Note: the PDK is modified. The flow below ran on IHP SG13G2 with a modified .lib file, in which the cells' delays, pin capacitances and power were randomly rescaled. The results are therefore not those of the original IHP SG13G2. The other PDK files (.lef, .gds, wire RC) are unchanged.

===== config.mk =====
export PLATFORM = ihp-sg13g2
export DESIGN_NAME = pipe_fetch_decode_skid_flat
export DESIGN_NICKNAME = d
export VERILOG_FILES = /design/src/rtl/pipe_fetch_decode_skid_pkg.sv /design/src/rtl/pipe_fetch_decode_skid_if.sv /design/src/rtl/pipe_fetch_decode_skid_slot.sv /design/src/rtl/pipe_fetch_decode_skid.sv /design/src/flat_wrapper.sv
export SDC_FILE = /design/constraint.sdc
export NUM_CORES = 1
export LEC_CHECK = 0
export BUFFER_PORTS_ARGS = -buffer_cell sg13g2_buf_2
export CORE_MARGIN = 20
export CORE_UTILIZATION = 49
export CTS_BUF_LIST = sg13g2_buf_8 sg13g2_buf_16
export CTS_CLUSTER_SIZE = 8
export DETAILED_ROUTE_END_ITERATION = 10
export HOLD_SLACK_MARGIN = 0.15
export LIB_FILES = /design/modified/sg13g2_stdcell_typ_1p20V_25C.lib
export PLACE_DENSITY_LB_ADDON = 0.1
export SLEW_MARGIN = 20
export SYNTH_ARGS = -nofsm -noshare
export SYNTH_HDL_FRONTEND = slang
export SYNTH_SLANG_ARGS = --single-unit
export TNS_END_PERCENT = 1

===== constraint.sdc =====
create_clock -name clk -period 1.73 [get_ports clk]
set_input_delay 0 -clock clk [delete_from_list [all_inputs] [get_ports clk]]
set_output_delay 0 -clock clk [all_outputs]
set_load 0.05 [all_outputs]

===== src/rtl/pipe_fetch_decode_skid_pkg.sv =====
// ---------------------------------------------------------------------------
// pipe_fd_pkg
// Shared definitions for the IF/ID skid-buffered pipeline register:
//   - default bundle geometry (FD_XLEN, FD_LANES)
//   - NOP_INSTR: encoding driven on squashed lanes (MIPS sll $0,$0,0)
//   - fd_count_e: occupancy states of the two-entry buffer
//   - fd_bundle_t: one fetch bundle at the default geometry
//   - squash_lanes(): replaces invalid lanes of a bundle with NOP
// ---------------------------------------------------------------------------
package pipe_fd_pkg;

    localparam int          FD_XLEN   = 32;
    localparam int          FD_LANES  = 2;
    localparam logic [31:0] NOP_INSTR = 32'h0000_0000;

    typedef enum logic [1:0] {
        CNT0 = 2'd0,
        CNT1 = 2'd1,
        CNT2 = 2'd2
    } fd_count_e;

    typedef struct packed {
        logic [FD_XLEN-1:0]                pc;
        logic [FD_XLEN-1:0]                pcplus4;
        logic [FD_LANES-1:0][FD_XLEN-1:0]  instr;
        logic [FD_LANES-1:0]               lane_valid;
    } fd_bundle_t;

    // A lane survives only if the bundle itself is valid and the lane is valid.
    function automatic fd_bundle_t squash_lanes(input fd_bundle_t b, input logic vld);
        fd_bundle_t r;
        r = b;
        for (int i = 0; i < FD_LANES; i++) begin
            if (!(vld && b.lane_valid[i])) begin
                r.instr[i] = NOP_INSTR;
            end
        end
        if (!vld) begin
            r.lane_valid = '0;
        end
        return r;
    endfunction

endpackage


===== src/rtl/pipe_fetch_decode_skid_if.sv =====
// ---------------------------------------------------------------------------
// pipe_fd_if
// Valid/ready bundle link between pipeline stages.
//   valid       bundle present (master -> slave)
//   ready       slave can take the bundle (slave -> master)
//   pc, pcplus4 PC of lane 0 and PC+4
//   instr       LANES instruction words, lane i at [i*XLEN +: XLEN]
//   lane_valid  per-lane valid, lane 0 oldest
// ---------------------------------------------------------------------------
interface pipe_fd_if #(
    parameter int XLEN  = 32,
    parameter int LANES = 2
);
    logic                  valid;
    logic                  ready;
    logic [XLEN-1:0]       pc;
    logic [XLEN-1:0]       pcplus4;
    logic [LANES*XLEN-1:0] instr;
    logic [LANES-1:0]      lane_valid;

    modport master (
        output valid, pc, pcplus4, instr, lane_valid,
        input  ready
    );

    modport slave (
        input  valid, pc, pcplus4, instr, lane_valid,
        output ready
    );
endinterface


===== src/rtl/pipe_fetch_decode_skid_slot.sv =====
// ---------------------------------------------------------------------------
// pipe_fd_slot
// One bundle register of the skid buffer.
//   clk            system clock
//   clr            synchronous clear of the lane-valid bits (wins over ld)
//   ld             load the *_in bundle
//   pc_in ..       incoming bundle fields
//   pc_o ..        stored bundle fields
// Only lane_valid is cleared; PC and instruction words are plain data whose
// contents are masked by the top whenever the slot is not occupied.
// ---------------------------------------------------------------------------
module pipe_fd_slot #(
    parameter int XLEN  = 32,
    parameter int LANES = 2
) (
    input  logic                  clk,
    input  logic                  clr,
    input  logic                  ld,
    input  logic [XLEN-1:0]       pc_in,
    input  logic [XLEN-1:0]       pcplus4_in,
    input  logic [LANES*XLEN-1:0] instr_in,
    input  logic [LANES-1:0]      lane_valid_in,
    output logic [XLEN-1:0]       pc_o,
    output logic [XLEN-1:0]       pcplus4_o,
    output logic [LANES*XLEN-1:0] instr_o,
    output logic [LANES-1:0]      lane_valid_o
);

    logic [XLEN-1:0]       pc_q,         pc_d;
    logic [XLEN-1:0]       pcplus4_q,    pcplus4_d;
    logic [LANES*XLEN-1:0] instr_q,      instr_d;
    logic [LANES-1:0]      lane_valid_q, lane_valid_d;

    always_comb begin
        pc_d         = pc_q;
        pcplus4_d    = pcplus4_q;
        instr_d      = instr_q;
        lane_valid_d = lane_valid_q;
        if (ld) begin
            pc_d         = pc_in;
            pcplus4_d    = pcplus4_in;
            instr_d      = instr_in;
            lane_valid_d = lane_valid_in;
        end
        if (clr) begin
            lane_valid_d = '0;
        end
    end

    always_ff @(posedge clk) begin
        pc_q         <= pc_d;
        pcplus4_q    <= pcplus4_d;
        instr_q      <= instr_d;
        lane_valid_q <= lane_valid_d;
    end

    assign pc_o         = pc_q;
    assign pcplus4_o    = pcplus4_q;
    assign instr_o      = instr_q;
    assign lane_valid_o = lane_valid_q;

endmodule


===== src/rtl/pipe_fetch_decode_skid.sv =====
// ---------------------------------------------------------------------------
// pipe_fetch_decode_skid
// IF/ID pipeline register with a two-entry skid buffer for an N-issue fetch
// front end.
//   clk    system clock, all state on posedge
//   rst    synchronous active-high reset (wins over flush)
//   flush  redirect: empties the buffer and drops the incoming bundle
//   f      slave side of the fetch link (f.ready depends on state only)
//   d      master side of the decode link (d.ready = 0 is a decode stall)
// E0 is the head and drives d.*; E1 holds the bundle that arrives while
// decode is stalled, so f.ready never depends on d.ready combinationally.
// ---------------------------------------------------------------------------
module pipe_fetch_decode_skid
    import pipe_fd_pkg::*;
#(
    parameter int              XLEN  = FD_XLEN,
    parameter int              LANES = FD_LANES,
    parameter logic [XLEN-1:0] NOP   = XLEN'(NOP_INSTR)
) (
    input  logic      clk,
    input  logic      rst,
    input  logic      flush,
    pipe_fd_if.slave  f,
    pipe_fd_if.master d
);

    fd_count_e state_q, state_d;

    logic f_ready;
    logic d_valid;
    logic accept;
    logic pop;
    logic e0_ld;
    logic e1_ld;
    logic e0_from_skid;
    logic slot_clr;

    logic [XLEN-1:0]       e0_pc,  e1_pc;
    logic [XLEN-1:0]       e0_pc4, e1_pc4;
    logic [LANES*XLEN-1:0] e0_instr, e1_instr;
    logic [LANES-1:0]      e0_lv,  e1_lv;

    logic [XLEN-1:0]       e0_pc_in;
    logic [XLEN-1:0]       e0_pc4_in;
    logic [LANES*XLEN-1:0] e0_instr_in;
    logic [LANES-1:0]      e0_lv_in;

    // Occupancy FSM: next state and slot enables.
    always_comb begin
        f_ready      = (state_q != CNT2);
        d_valid      = (state_q != CNT0);
        accept       = f.valid & f_ready & ~flush;
        pop          = d_valid & d.ready;
        state_d      = state_q;
        e0_ld        = 1'b0;
        e1_ld        = 1'b0;
        e0_from_skid = 1'b0;
        if (flush) begin
            state_d = CNT0;
        end else begin
            unique case (state_q)
                CNT0: begin
                    if (accept) begin
                        e0_ld   = 1'b1;
                        state_d = CNT1;
                    end
                end
                CNT1: begin
                    if (accept && pop) begin
                        e0_ld = 1'b1;
                    end else if (accept) begin
                        e1_ld   = 1'b1;
                        state_d = CNT2;
                    end else if (pop) begin
                        state_d = CNT0;
                    end
                end
                CNT2: begin
                    // f_ready is low here, so only the skid entry can advance.
                    if (pop) begin
                        e0_ld        = 1'b1;
                        e0_from_skid = 1'b1;
                        state_d      = CNT1;
                    end
                end
                default: state_d = CNT0;
            endcase
        end
    end

    always_ff @(posedge clk) begin
        if (rst) begin
            state_q <= CNT0;
        end else begin
            state_q <= state_d;
        end
    end

    assign slot_clr = rst | flush;

    always_comb begin
        e0_pc_in    = f.pc;
        e0_pc4_in   = f.pcplus4;
        e0_instr_in = f.instr;
        e0_lv_in    = f.lane_valid;
        if (e0_from_skid) begin
            e0_pc_in    = e1_pc;
            e0_pc4_in   = e1_pc4;
            e0_instr_in = e1_instr;
            e0_lv_in    = e1_lv;
        end
    end

    pipe_fd_slot #(.XLEN(XLEN), .LANES(LANES)) u_e0 (
        .clk           (clk),
        .clr           (slot_clr),
        .ld            (e0_ld),
        .pc_in         (e0_pc_in),
        .pcplus4_in    (e0_pc4_in),
        .instr_in      (e0_instr_in),
        .lane_valid_in (e0_lv_in),
        .pc_o          (e0_pc),
        .pcplus4_o     (e0_pc4),
        .instr_o       (e0_instr),
        .lane_valid_o  (e0_lv)
    );

    pipe_fd_slot #(.XLEN(XLEN), .LANES(LANES)) u_e1 (
        .clk           (clk),
        .clr           (slot_clr),
        .ld            (e1_ld),
        .pc_in         (f.pc),
        .pcplus4_in    (f.pcplus4),
        .instr_in      (f.instr),
        .lane_valid_in (f.lane_valid),
        .pc_o          (e1_pc),
        .pcplus4_o     (e1_pc4),
        .instr_o       (e1_instr),
        .lane_valid_o  (e1_lv)
    );

    assign f.ready = f_ready;

    // Head outputs are masked by occupancy so stale slot data never leaks.
    always_comb begin
        d.valid      = d_valid;
        d.pc         = d_valid ? e0_pc  : '0;
        d.pcplus4    = d_valid ? e0_pc4 : '0;
        d.lane_valid = d_valid ? e0_lv  : '0;
        d.instr      = '0;
        for (int i = 0; i < LANES; i++) begin
            d.instr[i*XLEN +: XLEN] = (d_valid && e0_lv[i]) ? e0_instr[i*XLEN +: XLEN] : NOP;
        end
    end

endmodule


===== src/flat_wrapper.sv =====
// flat-port wrapper written by rule: the top's interface ports become plain ports
module pipe_fetch_decode_skid_flat import pipe_fd_pkg::*;
#(
    parameter int              XLEN  = FD_XLEN,
    parameter int              LANES = FD_LANES,
    parameter logic [XLEN-1:0] NOP   = XLEN'(NOP_INSTR)
)
  (clk, rst, flush, f_valid, f_pc, f_pcplus4, f_instr, f_lane_valid, f_ready, d_valid, d_pc, d_pcplus4, d_instr, d_lane_valid, d_ready);
  pipe_fd_if #(.XLEN(XLEN), .LANES(LANES)) f_i ();
  pipe_fd_if #(.XLEN(XLEN), .LANES(LANES)) d_i ();
  input  logic clk;
  input  logic rst;
  input  logic flush;
  input wire logic [$bits(f_i.valid)-1:0] f_valid;
  input wire logic [$bits(f_i.pc)-1:0] f_pc;
  input wire logic [$bits(f_i.pcplus4)-1:0] f_pcplus4;
  input wire logic [$bits(f_i.instr)-1:0] f_instr;
  input wire logic [$bits(f_i.lane_valid)-1:0] f_lane_valid;
  output wire logic [$bits(f_i.ready)-1:0] f_ready;
  output wire logic [$bits(d_i.valid)-1:0] d_valid;
  output wire logic [$bits(d_i.pc)-1:0] d_pc;
  output wire logic [$bits(d_i.pcplus4)-1:0] d_pcplus4;
  output wire logic [$bits(d_i.instr)-1:0] d_instr;
  output wire logic [$bits(d_i.lane_valid)-1:0] d_lane_valid;
  input wire logic [$bits(d_i.ready)-1:0] d_ready;
  assign f_i.valid = f_valid;
  assign f_i.pc = f_pc;
  assign f_i.pcplus4 = f_pcplus4;
  assign f_i.instr = f_instr;
  assign f_i.lane_valid = f_lane_valid;
  assign f_ready = f_i.ready;
  assign d_valid = d_i.valid;
  assign d_pc = d_i.pc;
  assign d_pcplus4 = d_i.pcplus4;
  assign d_instr = d_i.instr;
  assign d_lane_valid = d_i.lane_valid;
  assign d_i.ready = d_ready;
  pipe_fetch_decode_skid #(.XLEN(XLEN), .LANES(LANES), .NOP(NOP)) u_core (.clk(clk), .rst(rst), .flush(flush), .f(f_i), .d(d_i));
endmodule

===== ihp-sg13g2_excerpts/config.mk =====
# From ihp-sg13g2/config.mk (excerpt)
# A value set with ?= is a default, which the design's own settings replace.
export DONT_USE_CELLS += \
sg13g2_lgcp_1 \
sg13g2_sighold \
sg13g2_slgcp_1 \
sg13g2_dfrbp_2
export IO_PLACER_V ?= Metal2
export IO_PLACER_H ?= Metal3
export MIN_ROUTING_LAYER    ?= Metal2
export MAX_ROUTING_LAYER    ?= Metal5

===== ihp-sg13g2_excerpts/tech.lef =====
# From ihp-sg13g2/lef/sg13g2_tech.lef (excerpt)
LAYER Metal2
  TYPE ROUTING ;
  DIRECTION VERTICAL ;
  PITCH 0.48 ;
  WIDTH 0.20 ;
END Metal2
LAYER Metal3
  TYPE ROUTING ;
  DIRECTION HORIZONTAL ;
  PITCH 0.42 ;
  WIDTH 0.20 ;
END Metal3
LAYER Metal4
  TYPE ROUTING ;
  DIRECTION VERTICAL ;
  PITCH 0.48 ;
  WIDTH 0.20 ;
END Metal4
LAYER Metal5
  TYPE ROUTING ;
  DIRECTION HORIZONTAL ;
  PITCH 0.42 ;
  WIDTH 0.20 ;
END Metal5
# From ihp-sg13g2/lef/sg13g2_stdcell.lef (excerpt)
SITE CoreSite
  CLASS CORE ;
  SIZE 0.48 BY 3.78 ;
END CoreSite

===== ihp-sg13g2_excerpts/setRC.tcl =====
# From ihp-sg13g2/setRC.tcl (excerpt)
# Resistance in kohm and capacitance in pF, per um of wire. Final timing uses extracted values instead.
set_layer_rc -layer Metal2 -resistance 2.53519E-03 -capacitance 1.69121E-04
set_layer_rc -layer Metal3 -resistance 1.54329E-03 -capacitance 1.82832E-04
set_layer_rc -layer Metal4 -resistance 6.31424E-04 -capacitance 1.66454E-04
set_layer_rc -layer Metal5 -resistance 6.84051E-04 -capacitance 8.57431E-05
set_wire_rc -signal -resistance 2.07259E-03 -capacitance 1.73072E-04
set_wire_rc -clock -resistance 2.48603E-03 -capacitance 1.44812E-04

===== ihp-sg13g2_excerpts/modified/cells.lib =====
/* modified .lib: these are not the original PDK's values */
/* An excerpt, not the whole library; the values are the modified ones that the flow read. Cells:
   for some kinds of gate, the type with the most total area after synthesis (run 1). It also covers
   part of the worst setup path after layout (run 1). Delay tables are given for some arcs of that
   path, cut to the rows and columns near its slews and loads. Of an arc's conditions, only those
   that set its delay on the path are kept. Further tables are examples, with their first few index
   points only. Everything else is left out. */
/* /design/modified/sg13g2_stdcell_typ_1p20V_25C.lib (modified) */
library (sg13g2_stdcell_typ_1p20V_25C) {
  delay_model : table_lookup;
  capacitive_load_unit (1,pf);
  leakage_power_unit : "1pW";
  time_unit : "1ns";
  voltage_unit : "1V";
  nom_voltage : 1.2;
  power_lut_template (POWER_7x7ds1) {
    variable_1 : input_transition_time;
    variable_2 : total_output_net_capacitance;
  }
  lu_table_template (TIMING_DELAY_7x7ds1) {
    variable_1 : input_net_transition;
    variable_2 : total_output_net_capacitance;
  }
  power_lut_template (passive_POWER_7x1ds1) {
    variable_1 : input_transition_time;
  }
  cell (sg13g2_a21oi_1) {
    area : 9.072;
    cell_leakage_power : 116.767;
    pin (Y) {
      direction : "output";
      function : "!((A1*A2)+B1)";
      max_capacitance : 0.3;
      timing () {
        related_pin : "B1";
        timing_sense : negative_unate;
        timing_type : combinational;
        when : "(A1 * !A2)";
        cell_rise (TIMING_DELAY_7x7ds1) {
          index_1 ("0.0186, 0.0966");
          index_2 ("0.001, 0.0234, 0.039");
          values ( \
            "0.035844, 0.144084, 0.217453", \
            "0.0578941, 0.172626, 0.246195" \
          );
        }
      }
    }
    pin (A1) {
      direction : "input";
      capacitance : 0.00313448;
    }
    pin (A2) {
      direction : "input";
      capacitance : 0.00317147;
    }
    pin (B1) {
      direction : "input";
      capacitance : 0.00299342;
    }
  }
  cell (sg13g2_and2_1) {
    area : 9.072;
    cell_leakage_power : 119.721;
    pin (X) {
      direction : "output";
      function : "(A*B)";
      max_capacitance : 0.3;
      timing () {
        related_pin : "A";
        timing_sense : positive_unate;
        timing_type : combinational;
        cell_rise (TIMING_DELAY_7x7ds1) {
          index_1 ("0.0186, 0.0966");
          index_2 ("0.001, 0.0234");
          values ( \
            "0.0755791, 0.153993", \
            "0.112275, 0.191799" \
          );
        }
      }
      internal_power () {
        related_pin : "B";
        rise_power (POWER_7x7ds1) {
          index_1 ("0.0186, 0.0966");
          index_2 ("0.001, 0.0234, 0.039");
          values ( \
            "0.00611864, 0.00643377, 0.00643561", \
            "0.0059256, 0.0062077, 0.00628313" \
          );
        }
      }
    }
    pin (A) {
      direction : "input";
      capacitance : 0.00302565;
    }
    pin (B) {
      direction : "input";
      capacitance : 0.00301798;
    }
  }
  cell (sg13g2_buf_16) {
    area : 45.36;
    cell_leakage_power : 1787.15;
    pin (X) {
      direction : "output";
      function : "A";
      max_capacitance : 4.8;
    }
    pin (A) {
      direction : "input";
      capacitance : 0.0185844;
    }
  }
  cell (sg13g2_buf_2) {
    area : 9.072;
    pin (X) {
      direction : "output";
      function : "A";
      max_capacitance : 0.6;
      timing () {
        related_pin : "A";
        timing_sense : positive_unate;
        timing_type : combinational;
        cell_fall (TIMING_DELAY_7x7ds1) {
          index_1 ("0.0186, 0.0966");
          index_2 ("0.001, 0.0468");
          values ( \
            "0.0641001, 0.128696", \
            "0.102195, 0.168156" \
          );
        }
      }
    }
    pin (A) {
      direction : "input";
      capacitance : 0.00285499;
    }
  }
  cell (sg13g2_dfrbpq_1) {
    area : 48.9888;
    cell_leakage_power : 684.091;
    pin (Q) {
      direction : "output";
      function : "IQ";
      max_capacitance : 0.3;
      timing () {
        related_pin : "CLK";
        timing_sense : non_unate;
        timing_type : rising_edge;
        cell_rise (TIMING_DELAY_7x7ds1) {
          index_1 ("0.0186, 0.0966");
          index_2 ("0.001, 0.0234");
          values ( \
            "0.165691, 0.234849", \
            "0.205516, 0.275284" \
          );
        }
      }
    }
    pin (CLK) {
      direction : "input";
      capacitance : 0.00324053;
      internal_power () {
        rise_power (passive_POWER_7x1ds1) {
          index_1 ("0.0186, 0.0966, 0.174");
          values ( \
            "0.0086165, 0.00831519, 0.00833578" \
          );
        }
      }
    }
    pin (D) {
      direction : "input";
      capacitance : 0.00166096;
    }
    pin (RESET_B) {
      direction : "input";
      capacitance : 0.00595139;
    }
    ff (IQ,IQN) {
      clear : "RESET_B'";
      clocked_on : "CLK";
      next_state : "D";
    }
  }
  cell (sg13g2_dlygate4sd3_1) {
    area : 16.3296;
    pin (X) {
      direction : "output";
      function : "A";
      max_capacitance : 0.3;
      timing () {
        related_pin : "A";
        timing_sense : positive_unate;
        timing_type : combinational;
        cell_rise (TIMING_DELAY_7x7ds1) {
          index_1 ("0.0186, 0.0966");
          index_2 ("0.001, 0.0234");
          values ( \
            "0.362304, 0.444103", \
            "0.404952, 0.486792" \
          );
        }
        cell_fall (TIMING_DELAY_7x7ds1) {
          index_1 ("0.0186, 0.0966");
          index_2 ("0.001, 0.0234");
          values ( \
            "0.376877, 0.458905", \
            "0.422179, 0.504182" \
          );
        }
      }
    }
    pin (A) {
      direction : "input";
      capacitance : 0.00163691;
    }
  }
  cell (sg13g2_inv_1) {
    area : 5.4432;
    cell_leakage_power : 47.8824;
    pin (Y) {
      direction : "output";
      function : "!(A)";
      max_capacitance : 0.3;
      timing () {
        related_pin : "A";
        timing_sense : negative_unate;
        timing_type : combinational;
        cell_rise (TIMING_DELAY_7x7ds1) {
          index_1 ("0.0186, 0.0966, 0.174");
          index_2 ("0.001, 0.0234, 0.039");
          values ( \
            "0.0187139, 0.0772562, 0.116605", \
            "0.0362484, 0.115915, 0.156831", \
            "0.045008, 0.146537, 0.192226" \
          );
        }
      }
    }
    pin (A) {
      direction : "input";
      capacitance : 0.00266673;
    }
  }
  cell (sg13g2_mux2_1) {
    area : 18.144;
    cell_leakage_power : 197.071;
    pin (X) {
      direction : "output";
      function : "(!S*A0)+(S*A1)";
      max_capacitance : 0.3;
      timing () {
        related_pin : "A0";
        timing_sense : positive_unate;
        timing_type : combinational;
        cell_rise (TIMING_DELAY_7x7ds1) {
          index_1 ("0.0186, 0.0966");
          index_2 ("0.001, 0.0234");
          values ( \
            "0.0987584, 0.187037", \
            "0.143152, 0.231846" \
          );
        }
      }
      internal_power () {
        related_pin : "S";
        rise_power (POWER_7x7ds1) {
          index_1 ("0.0186, 0.0966, 0.174");
          index_2 ("0.001, 0.0234, 0.039");
          values ( \
            "0.00689835, 0.0071876, 0.0072085", \
            "0.00682893, 0.00710351, 0.0071479", \
            "0.00680521, 0.00702599, 0.00707281" \
          );
        }
      }
    }
    pin (A0) {
      direction : "input";
      capacitance : 0.0025303;
    }
    pin (A1) {
      direction : "input";
      capacitance : 0.002625;
    }
    pin (S) {
      direction : "input";
      capacitance : 0.00459578;
    }
  }
  cell (sg13g2_nand2_1) {
    area : 7.2576;
    cell_leakage_power : 71.4961;
    pin (Y) {
      direction : "output";
      function : "!(A*B)";
      max_capacitance : 0.3;
      timing () {
        related_pin : "A";
        timing_sense : negative_unate;
        timing_type : combinational;
        cell_rise (TIMING_DELAY_7x7ds1) {
          index_1 ("0.0186, 0.0966, 0.174");
          index_2 ("0.001, 0.0234, 0.039");
          values ( \
            "0.0295334, 0.112918, 0.169125", \
            "0.0568173, 0.168367, 0.226578", \
            "0.0704331, 0.2123, 0.277464" \
          );
        }
      }
    }
    pin (A) {
      direction : "input";
      capacitance : 0.0031168;
    }
    pin (B) {
      direction : "input";
      capacitance : 0.00321637;
    }
  }
  cell (sg13g2_nor2_1) {
    area : 7.2576;
    cell_leakage_power : 72.9727;
    pin (Y) {
      direction : "output";
      function : "!(A+B)";
      max_capacitance : 0.3;
      timing () {
        related_pin : "A";
        timing_sense : negative_unate;
        timing_type : combinational;
        cell_rise (TIMING_DELAY_7x7ds1) {
          index_1 ("0.0186, 0.0966, 0.174");
          index_2 ("0.001, 0.0234, 0.039");
          values ( \
            "0.0377531, 0.155625, 0.236426", \
            "0.0590495, 0.183636, 0.264709", \
            "0.0706212, 0.208076, 0.290183" \
          );
        }
      }
    }
    pin (A) {
      direction : "input";
      capacitance : 0.00252376;
    }
    pin (B) {
      direction : "input";
      capacitance : 0.00242282;
    }
  }
  cell (sg13g2_o21ai_1) {
    area : 9.072;
    cell_leakage_power : 164.632;
    pin (Y) {
      direction : "output";
      function : "!((A1+A2)*B1)";
      max_capacitance : 0.3;
      timing () {
        related_pin : "B1";
        timing_sense : negative_unate;
        timing_type : combinational;
        when : "(!A1 * A2)";
        cell_fall (TIMING_DELAY_7x7ds1) {
          index_1 ("0.0186, 0.0966, 0.174");
          index_2 ("0.001, 0.0234");
          values ( \
            "0.035723, 0.146743", \
            "0.0600429, 0.192939", \
            "0.0729571, 0.23243" \
          );
        }
      }
    }
    pin (A1) {
      direction : "input";
      capacitance : 0.00296696;
    }
    pin (A2) {
      direction : "input";
      capacitance : 0.00293973;
    }
    pin (B1) {
      direction : "input";
      capacitance : 0.00282447;
    }
  }
  cell (sg13g2_or2_1) {
    area : 9.072;
    cell_leakage_power : 158.555;
    pin (X) {
      direction : "output";
      function : "(A+B)";
      max_capacitance : 0.3;
      timing () {
        related_pin : "A";
        timing_sense : positive_unate;
        timing_type : combinational;
        cell_rise (TIMING_DELAY_7x7ds1) {
          index_1 ("0.0186, 0.0966, 0.174");
          index_2 ("0.001, 0.0234");
          values ( \
            "0.0665127, 0.144362", \
            "0.110366, 0.188833", \
            "0.138646, 0.21814" \
          );
        }
      }
    }
    pin (A) {
      direction : "input";
      capacitance : 0.00239469;
    }
    pin (B) {
      direction : "input";
      capacitance : 0.00222821;
    }
  }
  cell (sg13g2_tiehi) {
    area : 7.2576;
    cell_leakage_power : 78.3892;
    pin (L_HI) {
      direction : "output";
      function : "1";
    }
  }
}

(results with the modified .lib)
# Word level (Yosys, flattened, before mapping)
# Index checks and enable logic that the tools add are counted.
# W data, S select, Z words.
[word_totals]
output_inout_bits = 132
word_cells = 53
in_bits = 135
register_bits = 262
[classes]
muxes = 25
bitwise_logic = 5
n_eq_ne = 7
reduce_logical = 7
[ops]
columns = ["cell", "n"]
rows = [
  ["$mux W32", 6],
  ["$mux W64", 1],
  ["$mux W2", 7],
  ["$mux W1", 9],
  ["$pmux W2 S3", 1],
  ["$ne A2 B1 Y1 const B", 2],
  ["$ne A2 B2 Y1 const B", 2],
  ["$reduce_and A4 Y1", 1],
  ["$and A1 B1 Y1", 3],
  ["$logic_and A1 B1 Y1", 3],
  ["$ne A3 B1 Y1 const B", 1],
  ["$pmux W1 S3", 1],
  ["$eq A2 B1 Y1 const B", 1],
  ["$eq A2 B2 Y1 const B", 1],
  ["$logic_not A2 Y1", 1],
  ["$reduce_bool A2 Y1", 1],
  ["$reduce_or A2 Y1", 1],
  ["$not A1 Y1", 1],
  ["$or A1 B1 Y1", 1],
]

# Longest topological paths before layout
# Gate-level depths: netlist (run 1).
[depth]
ltp_word = 7
ltp_mapped = 8
ltp_nobuf = 4

# By module
# From an unflattened synthesis (run 1), not the netlist that was laid out.
[hier_totals]
hier_cells = 874
area_unflattened_um2 = 23097.3
[by_module_without_submodules]
columns = ["module", "cells_per_inst", "seq_area_each_um2", "instances", "area_per_inst_um2"]
rows = [
  ["pipe_fd_slot", 280, 6368.5, 2, 9253.4],
  ["pipe_fetch_decode_skid", 314, 98.0, 1, 4590.4],
]

# Least setup slack after synthesis (run 1)
# No wires, ideal clock.
[synth_path]
kind = "reg-to-reg"
startpoint = "register u_core.state_q[0]"
endpoint = "register u_core.u_e0.instr_q[27], in the netlist u_core.u_e0.instr_o[27]"
setup_time_ns = 0.133
t_arrival_ns = 1.436
path_slack_ns = 0.161
stages_incl_launch_ff = 9
period_less_slack_ns = 1.569
path_cell_list = "dfrbpq_1 > buf_4 > nand2b_1 > nor3_2 > buf_8 > buf_16 > buf_16 > mux2_1 > mux2_1"
[synth_between]
elab_chain_len = 7
word_cells_on_any_way = 17
classes_between = "eq/ne (3); mux (8); bitwise (3); reduce/logical (3)"
[synth_lines]
columns = ["item", "line_no", "rtl"]
rows = [
  ["start: declaration", "pipe_fetch_decode_skid.sv:27", "fd_count_e state_q, state_d;"],
  ["start signal: assignment", "pipe_fetch_decode_skid.sv:95", "state_q <= state_d;"],
  ["$ne A2 B2 Y1 *", "pipe_fetch_decode_skid.sv:50", "f_ready = (state_q != CNT2);"],
  ["named net f_ready", "flat_wrapper.sv:19", "output wire logic [$bits(f_i.ready)-1:0] f_ready;"],
  ["$and A1 B1 Y1 * (2 in series)", "pipe_fetch_decode_skid.sv:52", "accept = f.valid & f_ready & ~flush;"],
  ["$logic_and A1 B1 Y1", "pipe_fetch_decode_skid.sv:69", "if (accept && pop) begin"],
  ["$mux W1", "pipe_fetch_decode_skid.sv:69", ""],
  ["$pmux W1 S3 *", "pipe_fetch_decode_skid.sv:61", "unique case (state_q)"],
  ["$mux W1 *", "pipe_fetch_decode_skid.sv:58", "if (flush) begin"],
  ["end signal: assignment", "pipe_fetch_decode_skid_slot.sv:53", "instr_q <= instr_d;"],
  ["end: declaration", "pipe_fetch_decode_skid_slot.sv:31", "logic [LANES*XLEN-1:0] instr_q, instr_d;"],
]
# The timed path passes the listed nets; every way through them passes the cells marked *.
# A chain may end at the register's enable or synchronous reset.

# Final worst setup path (run 1)
[layout_path]
startpoint = "input flush"
endpoint = "register u_core.u_e0.lane_valid_q[0], in the netlist u_core.u_e0.lane_valid_o[0]"
[layout_between]
elab_chain_len = 6
word_cells_on_any_way = 10
classes_between = "mux (6); bitwise (3); reduce/logical (1)"
[layout_lines]
columns = ["item", "line_no", "rtl"]
rows = [
  ["start: declaration", "flat_wrapper.sv:13", "input logic flush;"],
  ["$not A1 Y1", "pipe_fetch_decode_skid.sv:52", ""],
  ["$and A1 B1 Y1", "pipe_fetch_decode_skid.sv:52", ""],
  ["$logic_and A1 B1 Y1", "pipe_fetch_decode_skid.sv:69", ""],
  ["$mux W1", "pipe_fetch_decode_skid.sv:69", ""],
  ["$pmux W1 S3", "pipe_fetch_decode_skid.sv:61", ""],
  ["$mux W1", "pipe_fetch_decode_skid.sv:58", ""],
  ["end signal: assignment", "pipe_fetch_decode_skid_slot.sv:54", "lane_valid_q <= lane_valid_d;"],
  ["end: declaration", "pipe_fetch_decode_skid_slot.sv:32", "logic [LANES-1:0] lane_valid_q, lane_valid_d;"],
]
# Parallel ways exist; a longest one is shown, timed or not.

# Cells and area after synthesis (run 1), for the excerpt's cell types
[synth_cell_usage]
columns = ["lib_cell", "n", "total_area_um2"]
rows = [
  ["dfrbpq_1", 262, 12835.1],
  ["mux2_1", 388, 7039.9],
  ["and2_1", 130, 1179.4],
  ["buf_16", 22, 997.9],
  ["buf_2", 11, 99.8],
  ["a21oi_1", 5, 45.4],
  ["o21ai_1", 4, 36.3],
  ["inv_1", 6, 32.7],
  ["nor2_1", 4, 29.0],
  ["nand2_1", 3, 21.8],
  ["or2_1", 2, 18.1],
  ["tiehi", 1, 7.3],
  ["types not in the excerpt (11)", 38, 475.4],
  ["all cells", 876, 22817.9],
]

# Cell delays on the worst setup path of the routed design (run 1)
# With extracted wires. A load is pins plus wire; the timer also models wire resistance, so a delay can differ from the table's value at that load.
[layout_path_start]
kind = "input-to-reg"
input_arrival_ns = 0.0000
[layout_arcs]
columns = ["lib_cell", "pins", "edge_in_out", "wire_delay_in_ns", "input_slew_ns", "fanout", "load_cap_pF", "arc_delay_ns"]
rows = [
  ["dlygate4sd3_1", "A -> X", "fall -> fall", 0.0000, 0.0000, 1, 0.0096, 0.3977],
  ["buf_2", "A -> X", "fall -> fall", 0.0002, 0.0589, 5, 0.0307, 0.1255],
  ["nor2_1", "A -> Y", "fall -> rise", 0.0006, 0.0625, 1, 0.0037, 0.0646],
  ["dlygate4sd3_1", "A -> X", "rise -> rise", 0.0000, 0.0470, 3, 0.0128, 0.4208],
  ["o21ai_1", "B1 -> Y", "rise -> fall", 0.0002, 0.0741, 1, 0.0033, 0.0661],
  ["dlygate4sd3_1", "A -> X", "fall -> fall", 0.0000, 0.0579, 1, 0.0039, 0.4105],
  ["a21oi_1", "B1 -> Y", "fall -> rise", 0.0000, 0.0415, 1, 0.0029, 0.0519],
  ["dlygate4sd3_1", "A -> X", "rise -> rise", 0.0000, 0.0440, 1, 0.0025, 0.3815],
]
[layout_path_end]
t_arrival_ns = 1.9198
required_time_ns = 1.9260
path_slack_ns = 0.0063

(results with the modified .lib)
==> results_dict.tcl, run 1 <==
set metrics [dict create \
    worstSetupStartpointType "input port" \
    cp-end-kind "flop" \
    seq_area_frac_synth_pct 56.25 \
    crit_required_ns 1.93 \
    regToRegSetupSlack_ns 0.06 \
    ant_nets 0 \
    synth_cell_types 23 \
    slew_viol_final 0 \
    start_util_pct 50.02 \
    crit_slowest_cell "dlygate4sd3_1" \
    netlist_area_um2 22820 \
    antenna_found_initial 0 \
    fin_cells 1629 \
    synth_comb_area_leader "multiplexers" \
    design_power_total_w 0.01632 \
    drc 0 \
    worstReg2RegStart "u_core.state_q[1]$_SDFFE_PP0P_" \
    status "complete, no violations" \
    cts_tree "done" \
    crit_arrival_ns 1.92 \
    yosysWarnings 1 \
    place_inst 1436 \
    grt_first_pass_wirelength_um 63840 \
    clk_latency_ns 0.34 \
    gr-total-overflow 0 \
    path_class "in -> reg" \
    fin_crit_ns 1.724 \
    die_area_um2 65430 \
    avgViaCountPerCell 4.948 \
    wirelength_um 42480 \
    synth_ff_type "dfrbpq_1" \
    wl_per_cell_um 26.08 \
    min_path_type "in -> reg" \
    r2r_cells 6 \
    cap_violations 0 \
    syn_inst 876 \
    power_density_nw_per_um2 524.8 \
    fillers 2009 \
    tns_ns 0 \
    fin_worst_skew_ns 0.01451 \
    dr.pass1.iters 4 \
    synthTopCellsByArea "dfrbpq_1 56%, mux2_1 31%, and2_1 5.2%" \
    whs_endpoint "u_core.u_e1.pc_o[21]$_DFFE_PP_" \
    utilization_pct 68.18 \
    drive_gt1_share_pct 22.84 \
    synth_seq_cells 262 \
    cp_top_family "buffers and inverters" \
    syn2layout_area_growth_pct 36.32 \
    numClockSinks 262 \
    setup_viol 0 \
    root_buffer "buf_8" \
    first_iter_violations 231 \
    grt_pass1_vias 8962 \
    final-hold-violation-count 0 \
    chipHeight_um 255.8 \
    worst_pin_slew_ns 0.2424 \
    yosys.area.top_type "dfrbpq_1" \
    layout.nets 1758 \
    place_hpwl_um 31980 \
    cpMostUsedCell "dlygate4sd3_1" \
    diodes 0 \
    io_buffer_count 266 \
    num_rows 56 \
    grt_usage_pct 8.395 \
    hold_depth 3 \
    synth.mux.area_fraction_pct 30.85 \
    path_cells "dlygate4sd3_1 -> buf_2 -> nor2_1 -> dlygate4sd3_1 -> o21ai_1 -> dlygate4sd3_1 -> a21oi_1 -> dlygate4sd3_1" \
    rsz0062_at_grt "yes" \
    syn_area_per_cell_um2 26.05 \
    p_leak_nw 1527 \
    holdWs_ns 0.2799 \
    tap_cells 0 \
    cts_buffers 42 \
    vias 8060 \
    synth-simple-area-share_pct 5.916 \
    globalplace.congestion 0.5510 \
    regToRegEndpoint "u_core.u_e0.lane_valid_o[0]$_SDFFE_PP0P_" \
    die_x_um 255.8 \
    cts_buffer_depth 3 \
    synth_compound_area_share_pct 0.3578 \
    drv_fanout 0 \
    hp-start "f_pc[21]" \
    cp_num_buf_inv 5 \
    ir_drop_mv 7.226 \
    htree_levels 3 \
    clkTransAtPathRegs_ns 0.03 \
    pin_count 267 \
    relSlewSlack_pct 90.33 \
    period_share_pct 99.64 \
    cpPeakStageDelay_ns 0.42 \
    path_max_fanout 5 \
    fmax_mhz 580.1 \
    grt_max_degree 9 \
    synthXorXnorAreaFrac_pct 0 \
    core_area_um2 45620 \
    synthDominantCellAreaShare_pct 56.25 \
]
==> what timing repair did <==
action,4_1_cts,5_1_grt
setup buffers,0,2
endpoints found under the setup margin,58,45
endpoints found under the hold margin,262,0
pin swaps,0,1
resized for setup,4,2
hold buffers,141,0
==> flip-flops by register name, indices dropped and copies added, names as in the netlist <==
name	cells
u_core.u_e1.instr_o	64
u_core.u_e0.pcplus4_o	32
u_core.u_e1.lane_valid_o	2
u_core.u_e0.lane_valid_o	2
u_core.u_e0.instr_o	64
u_core.u_e1.pc_o	32
u_core.u_e1.pcplus4_o	32
u_core.u_e0.pc_o	32
u_core.state_q	2
==> how the worst max path moves through the flow <==
| stage | startpoint | endpoint | slack [ns] | depth (start not counted) |
|---|---|---|---|---|
| after floorplan | u_core.state_q[0]$_SDFFE_PP0P_ | u_core.u_e0.instr_o[27]$_DFFE_PP_ | 0.16 | 8 |
| after global routing | u_core.state_q[1]$_SDFFE_PP0P_ | u_core.u_e0.lane_valid_o[0]$_SDFFE_PP0P_ | -0.02 | 6 |
| final | flush | u_core.u_e0.lane_valid_o[0]$_SDFFE_PP0P_ | 0.006 | 8 |
| after global placement | u_core.state_q[1]$_SDFFE_PP0P_ | u_core.u_e0.instr_o[51]$_DFFE_PP_ | 0.22 | 7 |
| after CTS | u_core.state_q[0]$_SDFFE_PP0P_ | d_instr[55] | 0.03 | 6 |
| after detailed placement | u_core.state_q[1]$_SDFFE_PP0P_ | u_core.u_e0.instr_o[51]$_DFFE_PP_ | 0.17 | 7 |
==> Yosys cell counts, types with 2 or more instances <==
| library cell | count |
|---|---|
| o21ai_1 | 4 |
| a21oi_1 | 5 |
| and2_1 | 130 |
| buf_1 | 9 |
| dfrbpq_1 | 262 |
| buf_2 | 11 |
| nand2_1 | 3 |
| inv_1 | 6 |
| mux2_1 | 388 |
| or2_1 | 2 |
| buf_8 | 2 |
| buf_16 | 22 |
| nand2b_1 | 2 |
| nor2_1 | 4 |
| buf_4 | 18 |
==> cell type report <==
cell class	count	area [um2]	share of cell area (%)
tie	262	1901	6.113
multi-input combinational	545	8477	27.25
timing repair buffer	504	5824	18.72
sequential	262	12840	41.26
clock inverter	1	7.258	0.02333
inverter	6	32.66	0.1050
clock buffer	49	2027	6.516
==> metal layers <==
metal	routed length (um)	track usage (%)	share of wire, %	up-vias
Metal1	-	-	-	4498
Metal5	0	0	0	-
Metal2	23310	20.86	55	3502
Metal3	18750	13.44	44	60
Metal4	416	0.08010	0.98	0
==> cells by family (layout without fill, tap and decap cells) <==
kind of cell,count (synthesis),in the layout
other,1,262
DFF,262,262
muxes,388,388
buffers and inverters,68,560
AOI/OAI and AO/OA,9,9
and+or+nand+nor,148,148
==> power by group <==
group	switching, W	total [W]	internal (W)
Sequential	0.000382	0.00792	0.00754
Combinational	0.000626	0.00160	0.000975
Clock	0.00199	0.00680	0.00481
==> metrics by stage <==
stage	area, um2	setup WS (ns)
5_1_grt	31100	-0.02249
2_1_floorplan	24710	0.1610
6_report	31100	0.006257
3_3_place_gp	26740	0.2195
4_1_cts	31090	0.02663
3_5_place_dp	26740	0.1675
==> worst min-delay path: cells and delay by family <==
family | cells | cell delay, ns
mux | 1 | 0.10
buf+inv | 2 | 0.44
==> layout by cell type, fill, tap and decap left out, drive strengths merged, types with 2 or more instances in the layout <==
cell type,netlist,layout
nor2,4,4
mux2,388,388
a21oi,5,5
nor2b,2,2
o21ai,4,4
or2,2,2
inv,6,7
nand2,3,3
nand2b,3,3
dfrbpq,262,262
dlygate4sd3,0,141
nor3,2,2
and2,130,130
tiehi,1,262
buf,62,412
(Power assumes the default switching activity.)
==> run 2: changes to the inputs <==
--- a/config.mk
+++ b/config.mk
@@ -9,3 +9,3 @@
 export CORE_MARGIN = 20
-export CORE_UTILIZATION = 49
+export CORE_UTILIZATION = 56
 export CTS_BUF_LIST = sg13g2_buf_8 sg13g2_buf_16
--- a/constraint.sdc
+++ b/constraint.sdc
@@ -3,2 +3,2 @@
 set_output_delay 0 -clock clk [all_outputs]
-set_load 0.05 [all_outputs]
+set_load 0.005 [all_outputs]
(results with the modified .lib)
==> results_dict.tcl, run 2 (synthesis results as in run 1) <==
set metrics [dict create \
    tns_ns 0 \
    cap_violations 0 \
    r2r_cells 7 \
    place_inst 1438 \
    tap_cells 0 \
    pin_count 267 \
    layout.nets 1757 \
    drv_fanout 0 \
    num_rows 52 \
    seqCellArea_um2 12840 \
    design_power_total_w 0.01613 \
    cts_buffers 42 \
    p_leak_nw 1059 \
    power_density_nw_per_um2 523.4 \
    wl_per_cell_um 26.57 \
    cp-end-kind "flop" \
    slew_viol_final 0 \
    fin_worst_skew_ns 0.003809 \
    drc 0 \
    wl_metal2_um 23660 \
    antenna_found_initial 0 \
    hold_depth 3 \
    fillers 1454 \
    path_class "reg -> reg" \
    fmax_mhz 624.9 \
    final_common_cell "mux2_1" \
    min_path_type "in -> reg" \
    diodes 0 \
    worstSetupStartpointType "flop" \
    htree_levels 3 \
    syn2layout_area_growth_pct 35.05 \
    clk_latency_ns 0.33 \
    gr-total-overflow 0 \
    numClockSinks 262 \
    start_util_pct 57.58 \
    utilization_pct 77.77 \
    worstReg2RegStart "u_core.state_q[1]$_SDFFE_PP0P_" \
    core_area_um2 39630 \
    status "complete, no violations" \
    crit_required_ns 1.93 \
    crit_slowest_cell "mux2_1" \
    postCtsSetupRepairBufs 0 \
    grt_max_degree 9 \
    regToRegSetupSlack_ns 0.13 \
    final-hold-violation-count 0 \
    die_area_um2 58490 \
    hp-start "f_instr[28]" \
    chipHeight_um 241.9 \
    path_cells "nand2b_2 -> o21ai_1 -> nor2b_2 -> buf_8 -> buf_2 -> buf_2 -> mux2_1" \
    layout_common_cells "388 x mux2_1, 289 x buf_2, 262 x dfrbpq_1, 262 x tiehi, 140 x dlygate4sd3_1" \
    vias 8220 \
    grt_first_pass_wirelength_um 65660 \
    cts_tree "done" \
    whs_endpoint "u_core.u_e1.instr_o[28]$_DFFE_PP_" \
    dr_wl_metal3_um 18910 \
    grt_usage_pct 9.655 \
    cts_buffer_depth 3 \
    period_share_pct 92.50 \
    place_hpwl_um 32180 \
    crit_arrival_ns 1.80 \
    fin_crit_ns 1.600 \
    grt_pass1_vias 9276 \
    drive_gt1_share_pct 21.56 \
    globalplace.congestion 0.5463 \
    setup_viol 0 \
    avgViaCountPerCell 5.049 \
    path_max_fanout 8 \
    clkTransAtPathRegs_ns 0.03 \
    wirelength_um 43260 \
    die_x_um 241.9 \
    relSlewSlack_pct 89.61 \
    ir_drop_mv 9.342 \
    dr.pass1.iters 4 \
    routed-wl-metal4_um 690 \
    fin_cells 1628 \
    dp_slack_ns 0.1487 \
    cpMostUsedCell "buf_2" \
    cpPeakStageDelay_ns 0.24 \
    cp-startpoint "u_core.state_q[1]$_SDFFE_PP0P_" \
    root_buffer "buf_8" \
    io_buffer_count 266 \
    multiInputGateArea_um2 8481 \
    regToRegEndpoint "u_core.u_e0.pcplus4_o[29]$_DFFE_PP_" \
    finalWorstSetupSlack_ns 0.1297 \
    ant_nets 0 \
    worst_pin_slew_ns 0.2605 \
    first_iter_violations 270 \
]
==> run 2: cell types whose count changed in the layout (fill, tap and decap cells not counted) <==
| cell | before | now |
|---|---|---|
| and2_1 | 128 | 130 |
| and2_2 | 2 | 0 |
| buf_1 | 47 | 67 |
| buf_2 | 290 | 289 |
| buf_4 | 7 | 3 |
| buf_8 | 28 | 13 |
| dlygate4sd3_1 | 141 | 140 |
| nor3_1 | 1 | 0 |
| nor3_2 | 1 | 2 |
==> run 2: area by class of cell <==
class | count | area share (%)
flip-flops and latches | 262 | 41.65
multi-input cells | 545 | 27.52
repair buffers | 503 | 17.95
clock buffers | 49 | 6.577
tie cells | 262 | 6.171
inverters | 6 | 0.1060
clock inverters | 1 | 0.02355
==> run 2: report_power, final <==
part | total [W] | switching (W) | internal, W
clock | 0.00678 | 0.00198 | 0.00481
sequential | 0.00794 | 0.000395 | 0.00754
combinational | 0.00141 | 0.000472 | 0.000934
==> run 2: critical path: cells and delay by family, from the launching register on <==
family,cells,cell delay [ns]
compound gates,1,0.19
flops,1,0.22
buf+inv,3,0.43
mux,1,0.24
simple gates,2,0.38
==> run 2: repair_timing <==
item / in CTS / in global routing
hold buffers: 140 / 0
gates resized for setup: 0 / 6
endpoints found under the hold margin: 262 / 0
setup endpoints to repair: 0 / 30
==> run 2: worst max-delay path by stage <==
stage                                          end  slack [ns]
2_1_floorplan    u_core.u_e0.instr_o[27]$_DFFE_PP_        0.47
3_3_place_gp        u_core.u_e0.pc_o[18]$_DFFE_PP_        0.24
3_5_place_dp      u_core.u_e0.instr_o[5]$_DFFE_PP_        0.15
4_1_cts                                    d_pc[9]       0.003
5_1_grt                                d_instr[57]       -0.01
6_report       u_core.u_e0.pcplus4_o[29]$_DFFE_PP_        0.13
==> run 2: layer usage <==
layer / global-route usage (%) / share of wire, %
Metal5: 0 / 0
Metal4: 0.2540 / 1.6
Metal3: 15.09 / 44
Metal2: 24.30 / 55
==> run 2: stage by stage <==
step	hold WS, ns	instance area (um2)
6_report	0.2813	30820
5_1_grt	0.2656	30820
4_1_cts	0.2512	30800
3_5_place_dp	0.2281	26480
3_3_place_gp	0.2266	26470
2_1_floorplan	0.1213	24710
